==> src/rtl/fetch_pkg.sv <==
// Shared definitions for the instruction fetch stage: widths, prefetch depth,
// FSM state encoding and the buffered entry layout.
package fetch_pkg;

    localparam int ADDR_W = 5;  // PC / instruction memory address width (32 words)
    localparam int INS_W  = 8;  // 3-bit opcode + 5-bit operand
    localparam int DEPTH  = 2;  // prefetch buffer entries

    typedef enum logic [1:0] {
        FETCH = 2'd0,  // issue permitted
        FULL  = 2'd1,  // entries + in-flight == DEPTH
        HALT  = 2'd2   // halt_i held, no new issues
    } fetch_state_e;

    typedef struct packed {
        logic [ADDR_W-1:0] addr;
        logic [INS_W-1:0]  ins;
    } fetch_entry_t;

    // PC advance; wraps silently at the top of the address space.
    function automatic logic [ADDR_W-1:0] pc_inc(input logic [ADDR_W-1:0] pc);
        return pc + 1'b1;
    endfunction

endpackage

==> src/rtl/fetch_unit_if.sv <==
// Bus bundle between the fetch stage, instruction memory and the CPU decode stage.
//
// Handshake: the head instruction (ins_o/ins_addr_o) transfers on every rising
// edge where ins_valid_o && ins_ready_i. While ins_valid_o is high and
// ins_ready_i is low the head is held stable. ins_valid_o never depends on
// ins_ready_i. Memory side: mem_data_i is valid exactly one cycle after a
// cycle with mem_en_o high.
interface fetch_unit_if;
    import fetch_pkg::*;

    logic              mem_en_o;
    logic [ADDR_W-1:0] mem_addr_o;
    logic [INS_W-1:0]  mem_data_i;
    logic [INS_W-1:0]  ins_o;
    logic [ADDR_W-1:0] ins_addr_o;
    logic              ins_valid_o;
    logic              ins_ready_i;
    logic              jmp_i;
    logic [ADDR_W-1:0] jmp_addr_i;
    logic              halt_i;

    // fetch unit side
    modport master (
        output mem_en_o, mem_addr_o, ins_o, ins_addr_o, ins_valid_o,
        input  mem_data_i, ins_ready_i, jmp_i, jmp_addr_i, halt_i
    );

    // memory / CPU / control side
    modport slave (
        input  mem_en_o, mem_addr_o, ins_o, ins_addr_o, ins_valid_o,
        output mem_data_i, ins_ready_i, jmp_i, jmp_addr_i, halt_i
    );

endinterface

==> src/rtl/fetch_fifo.sv <==
// Small synchronous FIFO holding prefetched {addr, ins} entries. Flush clears
// it in one edge; push and pop may happen together even when full.
module fetch_fifo
    import fetch_pkg::*;
#(
    parameter  int ENTRIES = DEPTH,
    localparam int PW      = (ENTRIES > 1) ? $clog2(ENTRIES) : 1,
    localparam int CW      = $clog2(ENTRIES + 1)
) (
    input  logic         clk,
    input  logic         rst,
    input  logic         push,
    input  fetch_entry_t push_data,
    input  logic         pop,
    input  logic         flush,
    output fetch_entry_t head,
    output logic [CW-1:0] count,
    output logic         empty
);

    fetch_entry_t  mem [ENTRIES];
    logic [PW-1:0] wr_ptr;
    logic [PW-1:0] rd_ptr;
    logic          full;
    logic          push_ok;
    logic          pop_ok;

    function automatic logic [PW-1:0] ptr_next(input logic [PW-1:0] p);
        return (p == PW'(ENTRIES - 1)) ? '0 : p + 1'b1;
    endfunction

    assign empty   = (count == '0);
    assign full    = (count == CW'(ENTRIES));
    assign pop_ok  = pop && !empty;
    assign push_ok = push && (!full || pop_ok);
    assign head    = mem[rd_ptr];

    // pointer and occupancy bookkeeping; flush wins over push/pop
    always_ff @(posedge clk) begin
        if (rst || flush) begin
            wr_ptr <= '0;
            rd_ptr <= '0;
            count  <= '0;
        end else begin
            if (push_ok) wr_ptr <= ptr_next(wr_ptr);
            if (pop_ok)  rd_ptr <= ptr_next(rd_ptr);
            count <= count + CW'(push_ok) - CW'(pop_ok);
        end
    end

    // entry storage needs no reset; occupancy alone defines validity
    always_ff @(posedge clk) begin
        if (push_ok && !flush) mem[wr_ptr] <= push_data;
    end

endmodule

==> src/rtl/fetch_unit.sv <==
// Instruction fetch stage: owns the PC, issues reads to the 32-word instruction
// memory, buffers up to DEPTH responses and hands them to decode via
// valid/ready. Taken jumps flush the buffer and drop the in-flight response.
// Optional feature macro: FETCH_STATS_EN adds fetch_cnt_o (saturating count of
// completed handshakes, cleared only by reset).
module fetch_unit
    import fetch_pkg::*;
(
    input  logic        clk_i,
    input  logic        rst_i,
    fetch_unit_if.master bus,
    output logic [1:0]  state_o
`ifdef FETCH_STATS_EN
    ,
    output logic [15:0] fetch_cnt_o
`endif
);

    localparam logic [1:0] ST_FETCH = FETCH;
    localparam logic [1:0] ST_FULL  = FULL;
    localparam logic [1:0] ST_HALT  = HALT;
    localparam int         CW       = $clog2(DEPTH + 1);

    logic [ADDR_W-1:0] pc;
    logic              inflight;
    logic [1:0]        state;
    logic [1:0]        state_next;
    logic [CW-1:0]     count;
    logic              empty;
    fetch_entry_t      head;
    fetch_entry_t      push_data;
    logic              pop;
    logic              push;
    logic              issue;
    logic [CW:0]       occ_free;

    // a response is dropped if a jump is sampled on the edge it would land
    assign pop       = bus.ins_valid_o && bus.ins_ready_i;
    assign push      = inflight && !bus.jmp_i;
    assign push_data = '{addr: bus.mem_addr_o - 1'b1, ins: bus.mem_data_i};

    // occupancy after this cycle's pop; a same-cycle pop frees a slot
    assign occ_free = (CW+1)'(count) + (CW+1)'(inflight) - (CW+1)'(pop);
    assign issue    = !rst_i && !bus.halt_i && !bus.jmp_i && (occ_free < (CW+1)'(DEPTH));

    assign bus.mem_en_o    = issue;
    assign bus.mem_addr_o  = pc;
    assign bus.ins_valid_o = !empty;
    assign bus.ins_o       = empty ? '0 : head.ins;
    assign bus.ins_addr_o  = empty ? '0 : head.addr;
    assign state_o         = state;

    fetch_fifo #(.ENTRIES(DEPTH)) u_fifo (
        .clk       (clk_i),
        .rst       (rst_i),
        .push      (push),
        .push_data (push_data),
        .pop       (pop),
        .flush     (bus.jmp_i),
        .head      (head),
        .count     (count),
        .empty     (empty)
    );

    // next FSM state from post-edge occupancy (buffered + newly issued)
    always_comb begin
        state_next = ST_FETCH;
        if (bus.jmp_i) begin
            state_next = bus.halt_i ? ST_HALT : ST_FETCH;
        end else if (bus.halt_i) begin
            state_next = ST_HALT;
        end else if ((occ_free + (CW+1)'(issue)) == (CW+1)'(DEPTH)) begin
            state_next = ST_FULL;
        end
    end

    // PC, in-flight tracking and FSM register; a jump overrides PC advance
    always_ff @(posedge clk_i) begin
        if (rst_i) begin
            pc       <= '0;
            inflight <= 1'b0;
            state    <= ST_FETCH;
        end else begin
            inflight <= issue;
            state    <= state_next;
            if (bus.jmp_i)  pc <= bus.jmp_addr_i;
            else if (issue) pc <= pc_inc(pc);
        end
    end

`ifdef FETCH_STATS_EN
    // saturating handshake counter, untouched by jumps
    always_ff @(posedge clk_i) begin
        if (rst_i)                            fetch_cnt_o <= '0;
        else if (pop && fetch_cnt_o != 16'hFFFF) fetch_cnt_o <= fetch_cnt_o + 16'd1;
    end
`endif

endmodule

==> src/flat_wrapper.sv <==
// flat-port wrapper written by rule: the top's interface ports become plain ports
module fetch_unit_flat import fetch_pkg::*;
  (clk_i, rst_i, state_o, bus_mem_en_o, bus_mem_addr_o, bus_ins_o, bus_ins_addr_o, bus_ins_valid_o, bus_mem_data_i, bus_ins_ready_i, bus_jmp_i, bus_jmp_addr_i, bus_halt_i);
  fetch_unit_if bus_i ();
  input  logic clk_i;
  input  logic rst_i;
  output logic [1:0] state_o;
  output wire logic [$bits(bus_i.mem_en_o)-1:0] bus_mem_en_o;
  output wire logic [$bits(bus_i.mem_addr_o)-1:0] bus_mem_addr_o;
  output wire logic [$bits(bus_i.ins_o)-1:0] bus_ins_o;
  output wire logic [$bits(bus_i.ins_addr_o)-1:0] bus_ins_addr_o;
  output wire logic [$bits(bus_i.ins_valid_o)-1:0] bus_ins_valid_o;
  input wire logic [$bits(bus_i.mem_data_i)-1:0] bus_mem_data_i;
  input wire logic [$bits(bus_i.ins_ready_i)-1:0] bus_ins_ready_i;
  input wire logic [$bits(bus_i.jmp_i)-1:0] bus_jmp_i;
  input wire logic [$bits(bus_i.jmp_addr_i)-1:0] bus_jmp_addr_i;
  input wire logic [$bits(bus_i.halt_i)-1:0] bus_halt_i;
  assign bus_mem_en_o = bus_i.mem_en_o;
  assign bus_mem_addr_o = bus_i.mem_addr_o;
  assign bus_ins_o = bus_i.ins_o;
  assign bus_ins_addr_o = bus_i.ins_addr_o;
  assign bus_ins_valid_o = bus_i.ins_valid_o;
  assign bus_i.mem_data_i = bus_mem_data_i;
  assign bus_i.ins_ready_i = bus_ins_ready_i;
  assign bus_i.jmp_i = bus_jmp_i;
  assign bus_i.jmp_addr_i = bus_jmp_addr_i;
  assign bus_i.halt_i = bus_halt_i;
  fetch_unit u_core (.clk_i(clk_i), .rst_i(rst_i), .bus(bus_i), .state_o(state_o));
endmodule
==> config.mk <==
export PLATFORM = asap7
export DESIGN_NAME = fetch_unit_flat
export DESIGN_NICKNAME = d
export VERILOG_FILES = /design/src/rtl/fetch_pkg.sv /design/src/rtl/fetch_unit_if.sv /design/src/rtl/fetch_fifo.sv /design/src/rtl/fetch_unit.sv /design/src/flat_wrapper.sv
export SDC_FILE = /design/constraint.sdc
export NUM_CORES = 1
export LEC_CHECK = 0
export BUFFER_PORTS_ARGS = -buffer_cell BUFx2_ASAP7_75t_R
export CAP_MARGIN = 20
export CORE_UTILIZATION = 52
export CORNER = BC
export CTS_BUF_LIST = BUFx8_ASAP7_75t_R
export DETAILED_ROUTE_END_ITERATION = 7
export PLACE_DENSITY = 0.8
export SLEW_MARGIN = 20
export SYNTH_ARGS = -nofsm -noshare
export SYNTH_HDL_FRONTEND = slang
export SYNTH_SLANG_ARGS = --single-unit
export TNS_END_PERCENT = 50
==> constraint.sdc <==
# times in ps, capacitances in fF
create_clock -name clk_i -period 155 [get_ports clk_i]
set_clock_uncertainty 15 [all_clocks]
set_input_delay 15.5 -clock clk_i [delete_from_list [all_inputs] [get_ports clk_i]]
set_output_delay 15.5 -clock clk_i [all_outputs]
set_load 1 [all_outputs]
* Yosys cells after proc, flatten, opt, wreduce, memory -nomap -nowiden *
Memories as Yosys holds them, arrays and structs flattened. A register that Yosys moved wholly into a read port is not among the register bits.
Index checks and enable logic that the tools add are counted.

storage, ports and cells
  memories kept = 1
  input port bits = 18
  output and inout bits = 22
  RAM bits = 26
  register bits after elaboration = 12

memories
  memory             words  bits a word  rd ports  clocked after memory_dff  wr ports  RTL line          text
  u_core.u_fifo.mem  2      13           1         1                         1         fetch_fifo.sv:21  fetch_entry_t mem [ENTRIES];

cells by class
  eq/ne operators = 2
  muxes and demuxes = 14
  $lt $le $gt $ge = 1
  reduce and logical (&&, ||, !) cells = 17
  $add $sub $neg = 9

operator list
  operator                                                     number
  two-way mux 5 bit                                            3
  logical AND 1 bit                                            8
  two-way mux 8 bit                                            1
  two-way mux 1 bit                                            7
  two-way mux 2 bit                                            3
  adder 5 x 1 -> 5 bit (second input constant)                 1
  zero test 1 bit                                              5
  subtractor 5 x 1 -> 5 bit (second input constant)            1
  adder 2 x 1 -> 3 bit                                         1
  adder 3 x 1 -> 3 bit                                         1
  equality test 3 x 2 -> 1 bit (second input constant)         1
  less-than comparator 3 x 2 -> 1 bit (second input constant)  1
  subtractor 3 x 1 -> 3 bit                                    1
  adder 1 bit (second input constant)                          2
  adder 2 x 1 -> 2 bit                                         1
  equality test 2 bit (second input constant)                  1
  zero test 2 bit                                              1
  logical OR 1 bit                                             2
  nonzero test 2 bit                                           1
  subtractor 2 x 1 -> 2 bit                                    1

* Logic depth before layout (Yosys ltp) *
Gate-level depths: netlist of the first run.

  depth in word-level cells = 11
  depth in mapped cells = 6

* Hierarchy *
Synthesis of the first run repeated with hierarchy kept, for this count alone.

second synthesis, totals
  cell total of the unflattened synthesis = 273
  area, all modules = 33.315 um2

by module, submodules not included
  module      area an instance (um2)  instances  cells each
  fetch_fifo  22.074                  1          175
  fetch_unit  11.241                  1          98

* Worst setup path before layout of the first run *
OpenSTA, ideal clock, no wires.

  kind = register -> register
  start point = register u_core.inflight
  end point = register u_core.pc[1] (netlist: u_core.bus.mem_addr_o[1])
  arrival time = 144.0 ps
  stages on the path, launching flop included = 7
  path slack = -19.1 ps
  path buffers = 2
  period minus slack after synthesis = 174.1 ps
  library setup time = 15.1 ps
  cell sequence = DFFHQNx1 > BUFx6f > AO21x1 > AO21x1 > BUFx6f > AND5x1 > OR4x1

between the ends
  word-level cells in the longest chain between the ends = 5

RTL lines
  what                                 RTL line          text
  start, declared                      fetch_unit.sv:25  logic inflight;
  start signal, assigned               fetch_unit.sv:84  inflight <= issue;
  adder 2 x 1 -> 3 bit                 fetch_unit.sv:43  assign occ_free = (CW+1)'(count) + (CW+1)'(inflight) - (CW+1)'(pop);
  subtractor 3 x 1 -> 3 bit            fetch_unit.sv:43
  less-than comparator 3 x 2 -> 1 bit  fetch_unit.sv:44  assign issue = !rst_i && !bus.halt_i && !bus.jmp_i && (occ_free < (CW+1)'(DEPTH));
  logical AND 1 bit                    fetch_unit.sv:44
  nonzero test 2 bit (no source line)  n/a
  end signal, assigned                 fetch_unit.sv:86  if (bus.jmp_i) pc <= bus.jmp_addr_i;
  end signal, assigned                 fetch_unit.sv:87  else if (issue) pc <= pc_inc(pc);
  end, declared                        fetch_unit.sv:24  logic [ADDR_W-1:0] pc;

Every way passes these cells.
A chain may end at the register's enable or synchronous reset.

* Final worst setup path of the first run *
  start point = register u_core.u_fifo.count[1]
  end point = output bus_ins_addr_o[3]

between the ends
  word-level cells in the longest chain between the ends = 2

RTL lines
  what                    RTL line            text
  start, declared         fetch_fifo.sv:17    output logic [CW-1:0] count,
  start signal, assigned  fetch_fifo.sv:47    count <= count + CW'(push_ok) - CW'(pop_ok);
  zero test 2 bit         fetch_fifo.sv:32    assign empty = (count == '0);
  two-way mux 5 bit       fetch_unit.sv:50    assign bus.ins_addr_o = empty ? '0 : head.addr;
  end, declared           flat_wrapper.sv:11  output wire logic [$bits(bus_i.ins_addr_o)-1:0] bus_ins_addr_o;

Every way passes these cells.

==> results.md, run 1 <==
* Outcome: finished, violations left
* Violated checks: negative setup slack
* RSZ-0062 raised after global routing: true
* Syn Inst Count at roughly 240
* Slew Viols, Final at 0
* First-pass detailed-route iteration total at 4
* Relative slew slack at 85.78%
* Clock Latency Late Sink at ~36 ps
* Share of the synthesized area in the top cell type at a little under two fifths
* Netlist Area Pre-Place at between 20 and 30 um^2
* Yosys cell types at 28
* FF+latch count, synth at 39
* Crit Path Class: reg -> out
* Fin crit share at 125.7%
* Layout area overhead at 36.76%
* CP Launch Type: register
* Starting DRT DRC Count at 66
* Fin crit period at roughly 190 ps
* Number of max-cap violations at 0
* Sequential area share after synthesis at a little under two fifths
* CTS buffer count at 5
* Clock Sinks at 39
* Fillers at 280
* Clk root buf: BUFx8
* Top FF cell, synth: DFFHQNx1
* Worst R2R Start: u_core.u_fifo.count[1]
* Die Wd at about 9.6 um
* Commonest non-fill, non-tap cells in the layout: BUFx3 (44), BUFx2 (43), DFFHQNx1 (38)
* Routed vias at 2454
* Clock tree buffer depth at 2
* Reg clk slew, reported paths at ~12 ps
* H-Tree Depth at 2
* Via/cell ratio at between 6 and 7
* Ys Warns at 1
* Initial core utilization at a little over half
* DRC Markers at 0
* Dpl hpwl at 428.4 um
* Largest net degree at the start of global routing at 27
* Final Hold Vio Count at 0
* Total GRT Usage at between 8 and 9%
* Grt ovf at 0
* Reg2Reg Depth at 7
* CTS tree: done
* ANT cells at 0
* First-pass GRT wire length at 1011 um
* Setup ws final at -39.79 ps
* Maximum clock frequency at around 5000 MHz
* Routed WL per cell at about 1.6 um
* Dpl cell area at approximately 36 um^2
* Utilization after layout at 74.31%
* Power Density at ~25000 nW/um^2
* Core area at about 55 um^2
* Cell Rows at 27
* Req. time, crit path at roughly 120 ps
* Final Wtd Congestion at approximately 0.53
* Syn Area/Cell at 0.1243 um^2
* I/O pin count at 40
* Die height at ~9.6 um
* Area contributors post-synth: DFFHQNx1 (38%), OA211x2 (6.6%), OR3x1 (6.4%), AND3x1 (5.8%), INVx1 (5.3%)
* Post-synth top area cell: DFFHQNx1
* Commonest non-fill, non-tap cell in the layout: BUFx3
* Critical Path Start: u_core.u_fifo.count[1]
* R2R Path End: u_core.u_fifo.mem[1][0]
* Final WL at ~620 um
* Worst setup path endpoint: bus_ins_addr_o[3]
* HP Class: in -> reg
* Crit path DAT at approximately 160 ps
* CP Capture Type: output pin
* Endpoints failing setup at 53
* Number of global-route vias before repair at ~2.4k
* Asr flop ratio synth at 0%
* Nets at around 350
* Port buffer count at 39
* Layout cell share with drive strength beyond 1 at between 50 and 60%
* Critical Path Fanout Max at 8
* Maximum vdd ir drop at 5667 uV
* P_leak at about 0.03 uW
* Worst-margin pin slew at about 45 ps
* Flop2flop setup slack at -30 ps
* Syn Nets at 259
* Post-route ant nets at 0
* Die area at just over 90 um^2
* Final instance area at a little over 40 um^2
## registers in the layout (all words and copies together), names as in the netlist, named ones only
signal                 flops
u_core.u_fifo.mem         26
u_core.bus.mem_addr_o      5
u_core.state_o             2
u_core.u_fifo.count        2
u_core.inflight            1
u_core.u_fifo.rd_ptr       1
u_core.u_fifo.wr_ptr       1
## kinds of logic (layout without fill, tap and decap cells)
kind of cell	after synthesis	in the layout	synth area share, %
simple gates	79	80	23.86
xor+xnor	7	7	3.749
compound gates	61	61	23.61
buf+inv	55	147	10.81
flops	39	39	37.97
## per-stage QoR
stage | power, uW | hold WS, ps | setup WS, ps | instances | setup TNS [ps]
after global placement | 682.9 | 15.34 | -20.30 | 349 | -533.2
after floorplan | 636.5 | 2.653 | -15.89 | 241 | -218.4
after global routing | 1038 | 0.1842 | -42.38 | 388 | -1509
final | 1015 | 0.8606 | -39.79 | 388 | -1352
after detailed placement | 687.1 | 15.61 | -22.82 | 349 | -584.4
after CTS | 1014 | 0.03714 | -37.09 | 384 | -1138
## worst min-delay path by stage
stage | from | endpoint | slack [ps] | cells after the start
after floorplan | bus_halt_i | u_core.state_o[1] | 3 | 1
after global placement | bus_jmp_addr_i[3] | u_core.bus.mem_addr_o[3] | 15 | 2
after detailed placement | bus_jmp_addr_i[3] | u_core.bus.mem_addr_o[3] | 16 | 2
after CTS | bus_mem_data_i[5] | u_core.u_fifo.mem[0][5] | 0.04 | 4
after global routing | bus_mem_data_i[3] | u_core.u_fifo.mem[0][3] | 0.2 | 4
final | bus_mem_data_i[3] | u_core.u_fifo.mem[0][3] | 0.9 | 4
## report_power, final
group	internal (uW)	switching [uW]	leakage, uW
combinational	125	88.4	0.0223
sequential	450	35.3	0.00608
clock	180	137	0.000995
## cells in the mapped netlist (2+ instances only)
master / count
DFFHQNx1: 39
AND2x4: 2
OA211x2: 17
BUFx6f: 3
AO21x1: 10
OA21x2: 12
AO31x2: 2
OR4x1: 2
XNOR2x2: 5
AND3x1: 20
OR2x2: 2
INVx1: 36
XOR2x2: 2
OAI21x1: 5
AND4x1: 2
NAND2x1: 16
BUFx2: 12
AOI21x1: 11
NOR2x1: 5
BUFx3: 4
OR3x1: 22
AND2x2: 6
## cell type report
cell class | instances | area (um^2) | area share (%)
tap | 54 | 1.575 | 3.845
clock inverter | 2 | 0.1312 | 0.3204
multi-input combinational | 148 | 15.85 | 38.70
timing repair buffer | 103 | 9.317 | 22.75
clock buffer | 6 | 1.050 | 2.563
inverter | 36 | 1.648 | 4.023
sequential | 39 | 11.39 | 27.80
## critical path, stage by stage (launching register included)
cell and delay [ps]:
DFFHQNx2 46, BUFx6f 16, NAND2x2 8, BUFx6f 15
OA211x2 27, BUFx3 13
## layer usage
| metal | global-route usage (%) | vias up | wire length, um |
|---|---|---|---|
| M5 | 2.382 | 0 | 17 |
| M6 | 0 | 0 | 0 |
| M1 | - | 994 | - |
| M2 | 17.16 | 1311 | 213 |
| M4 | 3.193 | 22 | 58 |
| M7 | 0 | - | 0 |
| M3 | 19.38 | 127 | 331 |
## what timing repair did
| item | CTS | global route |
|---|---|---|
| pin swaps | 16 | 8 |
| setup buffers | 7 | 1 |
| setup endpoints to repair | 51 | 53 |
| gates resized for setup | 35 | 1 |
| cloned | 1 | 1 |
| hold buffers | 19 | 2 |
| endpoints found under the hold margin | 22 | 2 |
(Power assumes the default switching activity.)
==> run 2: changes to the inputs <==
--- a/config.mk
+++ b/config.mk
@@ -7,12 +7,12 @@
 export LEC_CHECK = 0
 export BUFFER_PORTS_ARGS = -buffer_cell BUFx2_ASAP7_75t_R
 export CAP_MARGIN = 20
-export CORE_UTILIZATION = 52
+export CORE_UTILIZATION = 58
 export CORNER = BC
 export CTS_BUF_LIST = BUFx8_ASAP7_75t_R
 export DETAILED_ROUTE_END_ITERATION = 7
-export PLACE_DENSITY = 0.8
-export SLEW_MARGIN = 20
+export PLACE_DENSITY = 0.84
+export SLEW_MARGIN = 30
 export SYNTH_ARGS = -nofsm -noshare
 export SYNTH_HDL_FRONTEND = slang
 export SYNTH_SLANG_ARGS = --single-unit
==> constraint.sdc (replaced) <==
# times in ps, capacitances in fF
create_clock -name clk_i -period 180 [get_ports clk_i]
set_clock_uncertainty 15 [all_clocks]
set_input_delay 18 -clock clk_i [delete_from_list [all_inputs] [get_ports clk_i]]
set_output_delay 18 -clock clk_i [all_outputs]
set_load 1 [all_outputs]
==> run 2 against run 1 <==
  * The run still ends with negative setup slack unresolved
  * Sequential cell count did not move
  * First-iteration DRC count fell by 64%
  * Via count fell by 4.2%
  * Largest cell class unchanged
  * Die area fell by 8.2%
  * Largest power group unchanged
  * Hold slack improved by 0.17 ps
  * Critical path depth did not move
  * Critical endpoint is now bus_mem_en_o
  * Combinational power fell by 23%
  * Sequential share of layout area rose by 1.7 points
  * Register-to-register slack improved by 25 ps
==> results.md, run 2 (same netlist as run 1, synthesis figures left out) <==
* Delay-heaviest family, CP: flip-flops
* Commonest non-fill, non-tap cells in the layout: BUFx2 (41), DFFHQNx1 (38), INVx1 (37)
* M3 Wirelength at 299 um (-9.7%)
* Via/cell ratio at 6.369 (+0.69%)
* Critical Path, Cell by Cell: BUFx3 -> AO21x1 -> AO21x2 -> AND2x4 -> BUFx6f
* Final WL at 585 um (-5.6%)
* Post-route ant nets at 0 (unchanged)
* Layout cell share with drive strength beyond 1 at 46.06% (-4.8 points)
* CP bufs+invs at 2 (-1)
* DRC Markers at 0 (unchanged)
* Layout area overhead at 28.73%
* CTS buffer count at 5 (unchanged)
* Switching power at 219.1 uW (-16%)
* Slew Viols, Final at 0 (unchanged)
* Dpl hpwl at 403.8 um (-5.7%)
* Int Power at 614.7 uW (-19%)
* Port buffer count at 39 (unchanged)
* Final Hold Vio Count at 0 (unchanged)
* Worst-margin pin slew at 51.73 ps (+6.235 ps)
* DRT M2 WL at 211 um (-0.94%)
* Setup ws final at -16.69 ps (+23.10 ps)
* Routed vias at 2350 (-4.2%)
* Routed WL per cell at 1.585 um (-0.79%)
* Grt ovf at 0 (unchanged)
* Clk root buf: BUFx8
* M4 wire length at 56 um (-3.4%)
* Net Sw Frac at 26.27% (+0.63 points)
* Initial core utilization at 59.85% (+5.5 points)
* P_leak at 0.02731 uW (-7.2%)
* Starting DRT DRC Count at 24 (-64%)
* ANT cells at 0 (unchanged)
* Maximum vdd ir drop at 4771 uV (-16%)
* First-pass detailed-route iteration total at 3 (-1)
* Fin crit share at 109.3%
* Number of global-route vias before repair at 2225 (-5.4%)
* CP Capture Type: output pin
* Maximum clock frequency at approximately 5000 MHz
* I/O pin count at 40 (unchanged)
* Sequential share of power at 50.2% (+2.4 points)
* Die Wd at 9.185 um (-4.2%)
* RSZ-0062 raised after global routing: true
* Cell Rows at 26 (-3.7%)
* Endpoints failing setup at 15 (-72%)
* Reg clk slew, reported paths at 12 ps (about the same)
* Critical path's slowest cell: DFFHQNx1
* Core area at 50.04 um^2 (-9.2%)
* Fin crit period at 196.7 ps
* Crit Path Class: reg -> out
* Clock tree buffer depth at 2 (unchanged)
* Violated checks: negative setup slack
* Req. time, crit path at 147 ps (+22 ps)
* Relative slew slack at 83.84% (-1.9 points)
* Crit path DAT at 164 ps (about the same)
* Number of max-cap violations at 0 (unchanged)
* Clock Sinks at 39 (unchanged)
* Final Wtd Congestion at 0.5186 (-1.8%)
* CTS tree: done
* Clock share of power at 30.2% (-1.0 points)
* Dpl cell area at 34.89 um^2 (-4.2%)
* First-pass GRT wire length at 963 um (-4.7%)
* Critical Path Fanout Max at 3 (-5)
* Max reg flops at 26 (unchanged)
* Combinational Power Share at 19.6% (-1.4 points)
* Clock Latency Late Sink at 36 ps (about the same)
* CP Launch Type: register
* Power Density at 21630 nW/um^2 (-13%)
* Nets at 334 (-4.8%)
* Commonest non-fill, non-tap cell in the layout: BUFx2
* Outcome: finished, violations left
* Die height at 9.185 um (-4.2%)
* Biggest register: u_core.u_fifo.mem
* Fillers at 233 (-17%)
* Final instance area at 38.55 um^2 (-5.9%)
* Largest net degree at the start of global routing at 27 (unchanged)
* Total GRT Usage at 8.687% (-0.032 points)
* H-Tree Depth at 2 (unchanged)
* HP Class: in -> reg
* Die area at 84.36 um^2 (-8.2%)
* Delay of the slowest critical-path stage at 41 ps (-5 ps)
* Pwr Total at 833.8 uW (-18%)
==> run 2: changes by cell type in the layout (fill, tap and decap cells not counted), sizes merged <==
cell / previous run / this run
NOR2: 6 / 5
BUF: 109 / 92
INV: 38 / 39
==> run 2: path summary, 6_finish.rpt <==
| path | slack [ps] | from | to | cells past startpoint |
|---|---|---|---|---|
| max | -17 | u_core.u_fifo.count[1] | bus_mem_en_o | 5 |
| min | 1 | bus_jmp_addr_i[2] | u_core.bus.mem_addr_o[2] | 4 |
| max reg2reg | -5 | u_core.u_fifo.count[1] | u_core.bus.mem_addr_o[3] | 7 |
| min reg2reg | 20 | u_core.u_fifo.mem[1][9] | u_core.u_fifo.mem[1][9] | 1 |
==> run 2: area by class of cell <==
| cell class | instances | area [um^2] | share of cell area [%] |
|---|---|---|---|
| Multi-Input combinational cell | 147 | 15.41 | 39.98 |
| Sequential cell | 39 | 11.39 | 29.54 |
| Timing Repair Buffer | 87 | 7.596 | 19.71 |
| Inverter | 36 | 1.575 | 4.085 |
| Tap cell | 52 | 1.516 | 3.933 |
| Clock buffer | 5 | 0.8748 | 2.269 |
| Clock inverter | 3 | 0.1895 | 0.4917 |
==> run 2: per-stage QoR <==
step / std cells / util, % / setup TNS (ps) / worst slack (ps) / hold slack [ps]
2_1_floorplan: 241 / - / 0 / 5.887 / 5.153
3_3_place_gp: 334 / 69.73 / 0 / 7.609 / 18.14
3_5_place_dp: 334 / 69.73 / 0 / 3.106 / 18.52
4_1_cts: 367 / 76.69 / -140.8 / -12.98 / 0.3222
5_1_grt: 369 / 77.04 / -227.6 / -19.74 / 0.7595
6_report: 369 / 77.04 / -175.9 / -16.69 / 1.030
==> run 2: worst min-delay path: cells and delay by family <==
family	cells	cell delay, ps
buf+inv	1	11
compound gates	1	7
simple gates	2	27
==> run 2: metal layers <==
metal	GRT usage (%)	vias up	share of wire [%]
M3	18.47	162	51
M7	0	-	0
M1	-	959	-
M4	2.921	19	9.6
M6	0	0	0
M5	2.803	0	3.1
M2	17.79	1210	36
==> run 2: repair_timing <==
item                                    4_1_cts  5_1_grt
pin swaps                                     0        1
gates resized for setup                      23        0
hold buffers                                 16        0
hold endpoints to repair                     20        0
gates cloned                                  1        0
setup buffers                                 8        2
endpoints found under the setup margin       15       15
==> run 2: power by group through the flow <==
stage / clock [uW] / sequential (uW) / combinational (uW)
4_1_cts: 252 / 419 / 162
6_report: 252 / 419 / 163
3_5_place_dp: 0 / 428 / 150
5_1_grt: 261 / 421 / 170
2_1_floorplan: 0 / 423 / 124
3_3_place_gp: 0 / 427 / 148
==> run 3: changes to the inputs <==
--- a/config.mk
+++ b/config.mk
@@ -5,7 +5,7 @@
 export SDC_FILE = /design/constraint.sdc
 export NUM_CORES = 1
 export LEC_CHECK = 0
-export BUFFER_PORTS_ARGS = -buffer_cell BUFx2_ASAP7_75t_R
+export BUFFER_PORTS_ARGS = -buffer_cell BUFx4_ASAP7_75t_R
 export CAP_MARGIN = 20
 export CORE_UTILIZATION = 58
 export CORNER = BC
==> run 3 against run 2 <==
  * The run still ends with negative setup slack unresolved
  * Power about the same
  * Critical path depth unchanged
  * Critical path type unchanged
  * Register-to-register slack gained 5 ps
  * Combinational power rose by 7%
  * Maximum frequency up 2.4%
  * Setup slack better by 4.6 ps
  * Critical endpoint is now bus_ins_o[2]
  * Highest routed layer unchanged
  * Largest cell class unchanged
==> results.md, run 3 (same netlist as run 1, synthesis figures left out) <==
* Outcome: finished, violations left
* Violated checks: negative setup slack
* Crit path DAT at 159 ps (-5 ps)
* Switching power at 211.8 uW (-3.3%)
* Number of global-route vias before repair at 2204 (-0.94%)
* R2R Path End: u_core.bus.mem_addr_o[3]
* Total GRT Usage at 8.870% (+0.18 points)
* Pwr Total at 834.3 uW (about the same)
* Worst Hold End: u_core.bus.mem_addr_o[2]
* DRC Markers at 0 (unchanged)
* Post-route ant nets at 0 (unchanged)
* Setup Total Neg Slack at -152.3 ps (+23.55 ps)
* Power Density at 20950 nW/um^2 (-3.2%)
* Dpl hpwl at 406.1 um (+0.57%)
* H-Tree Depth at 2 (unchanged)
* Core area at 50.04 um^2 (unchanged)
* Routed WL per cell at 1.578 um (-0.44%)
* CP Launch Type: register
* HP Class: in -> reg
* Worst R2R Start: u_core.u_fifo.count[1]
* Final Hold Vio Count at 0 (unchanged)
* Maximum vdd ir drop at 6129 uV (+28%)
* I/O pin count at 40 (unchanged)
* Int Power at 622.5 uW (+1.3%)
* Setup ws final at -12.12 ps (+4.569 ps)
* Die height at 9.185 um (unchanged)
* Grt ovf at 0 (unchanged)
* Clock Latency Late Sink at 36 ps (about the same)
* Nets at 335 (+0.30%)
* P_leak at 0.02885 uW (+5.6%)
* RSZ-0062 raised after global routing: true
* ANT cells at 0 (unchanged)
* Die area at 84.36 um^2 (unchanged)
* Port buffer count at 39 (unchanged)
* Clock tree buffer depth at 2 (unchanged)
* Routed vias at 2361 (+0.47%)
* Worst-margin pin slew at 41.78 ps (-9.947 ps)
* Top Layer Used: M5
* Biggest register: u_core.u_fifo.mem
* Fin crit share at 106.7% (-2.5 points)
* M3 Wirelength at 305 um (+2.0%)
* Relative slew slack at 86.94% (+3.1 points)
* Net Sw Frac at 25.39% (-0.88 points)
* Commonest non-fill, non-tap cell in the layout: DFFHQNx1
* Cell Rows at 26 (unchanged)
* Flop2flop setup slack at -0.2 ps (+5 ps)
* Layout area overhead at 33.01%
* DRT M2 WL at 208 um (-1.4%)
* Combinational Power Share at 20.9% (+1.3 points)
* Clock Sinks at 39 (unchanged)
* Hold path start: rst_i
* Hold Path Cell Cnt at 3 (-1)
* First-pass detailed-route iteration total at 4 (+1)
* Largest net degree at the start of global routing at 27 (unchanged)
* Fillers at 255 (+9.4%)
* Die Wd at 9.185 um (unchanged)
* Maximum clock frequency at 5205 MHz (+2.4%)
* Endpoints failing setup at 15 (unchanged)
* CP Capture Type: output pin
* Clk root buf: BUFx8
* Max reg flops at 26 (unchanged)
* Req. time, crit path at 147 ps (about the same)
* CTS tree: done
* Fin crit period at 192.1 ps (-4.569 ps)
* Reg clk slew, reported paths at 13 ps (about the same)
* Starting DRT DRC Count at 36 (+50%)
* Multi-input logic area at 15.41 um^2 (unchanged)
* First-pass GRT wire length at 979 um (+1.7%)
* Final Wtd Congestion at 0.5207 (+0.40%)
* Via/cell ratio at 6.381 (+0.20%)
* Layout cell share with drive strength beyond 1 at 46.23% (+0.17 points)
* Number of max-cap violations at 0 (unchanged)
* Initial core utilization at 59.85% (unchanged)
* Final WL at 584 um (-0.17%)
* M4 wire length at 59 um (+5.4%)
* Reg2Reg Depth at 7 (unchanged)
* Seq. cell area at 11.39 um^2 (unchanged)
* Critical Path Fanout Max at 8 (+5)
* Place WS at 3.631 ps (+0.5247 ps)
* CTS buffer count at 5 (unchanged)
* Sequential share of power at 50.2% (about the same)
* Commonest non-fill, non-tap cells in the layout: DFFHQNx1 (38), INVx1 (37), BUFx3 (26)
* Clock share of power at 28.9% (-1.3 points)
* Slew Viols, Final at 0 (unchanged)
* Crit Path Class: reg -> out
-- run 3: cell count changes in the layout (fill, tap and decap cells not counted) --
cell    previous run  this run
BUFx4f             0         5
BUFx2             41        16
BUFx6f            10        16
INVx3              2         0
BUFx3             36        26
INVx2              0         2
BUFx4              0        25
-- run 3: per-stage QoR --
stage               utilization [%]  cells  area (um^2)  hold WS, ps
finish                        79.60    370        39.83        2.583
global route                  79.60    370        39.83        1.816
CTS                           79.40    369        39.73      0.07810
detailed placement            72.12    336        36.09        20.35
global placement              72.12    336        36.09        19.76
floorplan                         -    241        29.95        5.153
-- run 3: power by group through the flow --
stage                     Combinational [uW]  Sequential, uW  Clock [uW]
final                                    174             419         241
after global routing                     182             421         253
after CTS                                173             419         241
after detailed placement                 160             429           0
after global placement                   157             428           0
after floorplan                          124             423           0
-- run 3: layer usage --
metal,track usage [%],vias up
M7,0,-
M1,-,961
M6,0,0
M3,18.10,151
M4,2.778,18
M2,19.78,1231
M5,2.202,0
-- run 3: worst max-delay path by stage --
stage | start | endpoint | slack [ps] | depth (start not counted)
2_1_floorplan | u_core.inflight | u_core.bus.mem_addr_o[1] | 6 | 6
3_3_place_gp | u_core.inflight | u_core.bus.mem_addr_o[3] | 7 | 5
3_5_place_dp | u_core.inflight | u_core.bus.mem_addr_o[3] | 4 | 5
4_1_cts | u_core.u_fifo.count[1] | bus_ins_addr_o[2] | -12 | 5
5_1_grt | u_core.u_fifo.count[0] | bus_ins_o[2] | -18 | 5
6_report | u_core.u_fifo.count[1] | bus_ins_o[2] | -12 | 5
-- run 3: critical path: stages (launching register included) --
cell	delay, ps
DFFHQNx1	39
BUFx3	17
NAND2x2	8
BUFx6f	15
OA211x2	27
BUFx6f	13
-- run 3: layout make-up --
cell class | count | area share (%)
inverters | 36 | 3.990
repair buffers | 88 | 22.36
clock buffers | 5 | 2.196
clock inverters | 3 | 0.3660
well taps | 52 | 3.807
multi-input cells | 147 | 38.69
flip-flops and latches | 39 | 28.59
-- run 3: timing repair --
item / in CTS / in global routing
endpoints found under the hold margin: 12 / 1
hold buffers: 15 / 1
gates resized for setup: 30 / 2
endpoints found under the setup margin: 15 / 17
gates cloned: 1 / 0
pin swaps: 10 / 10
setup buffers: 9 / 0
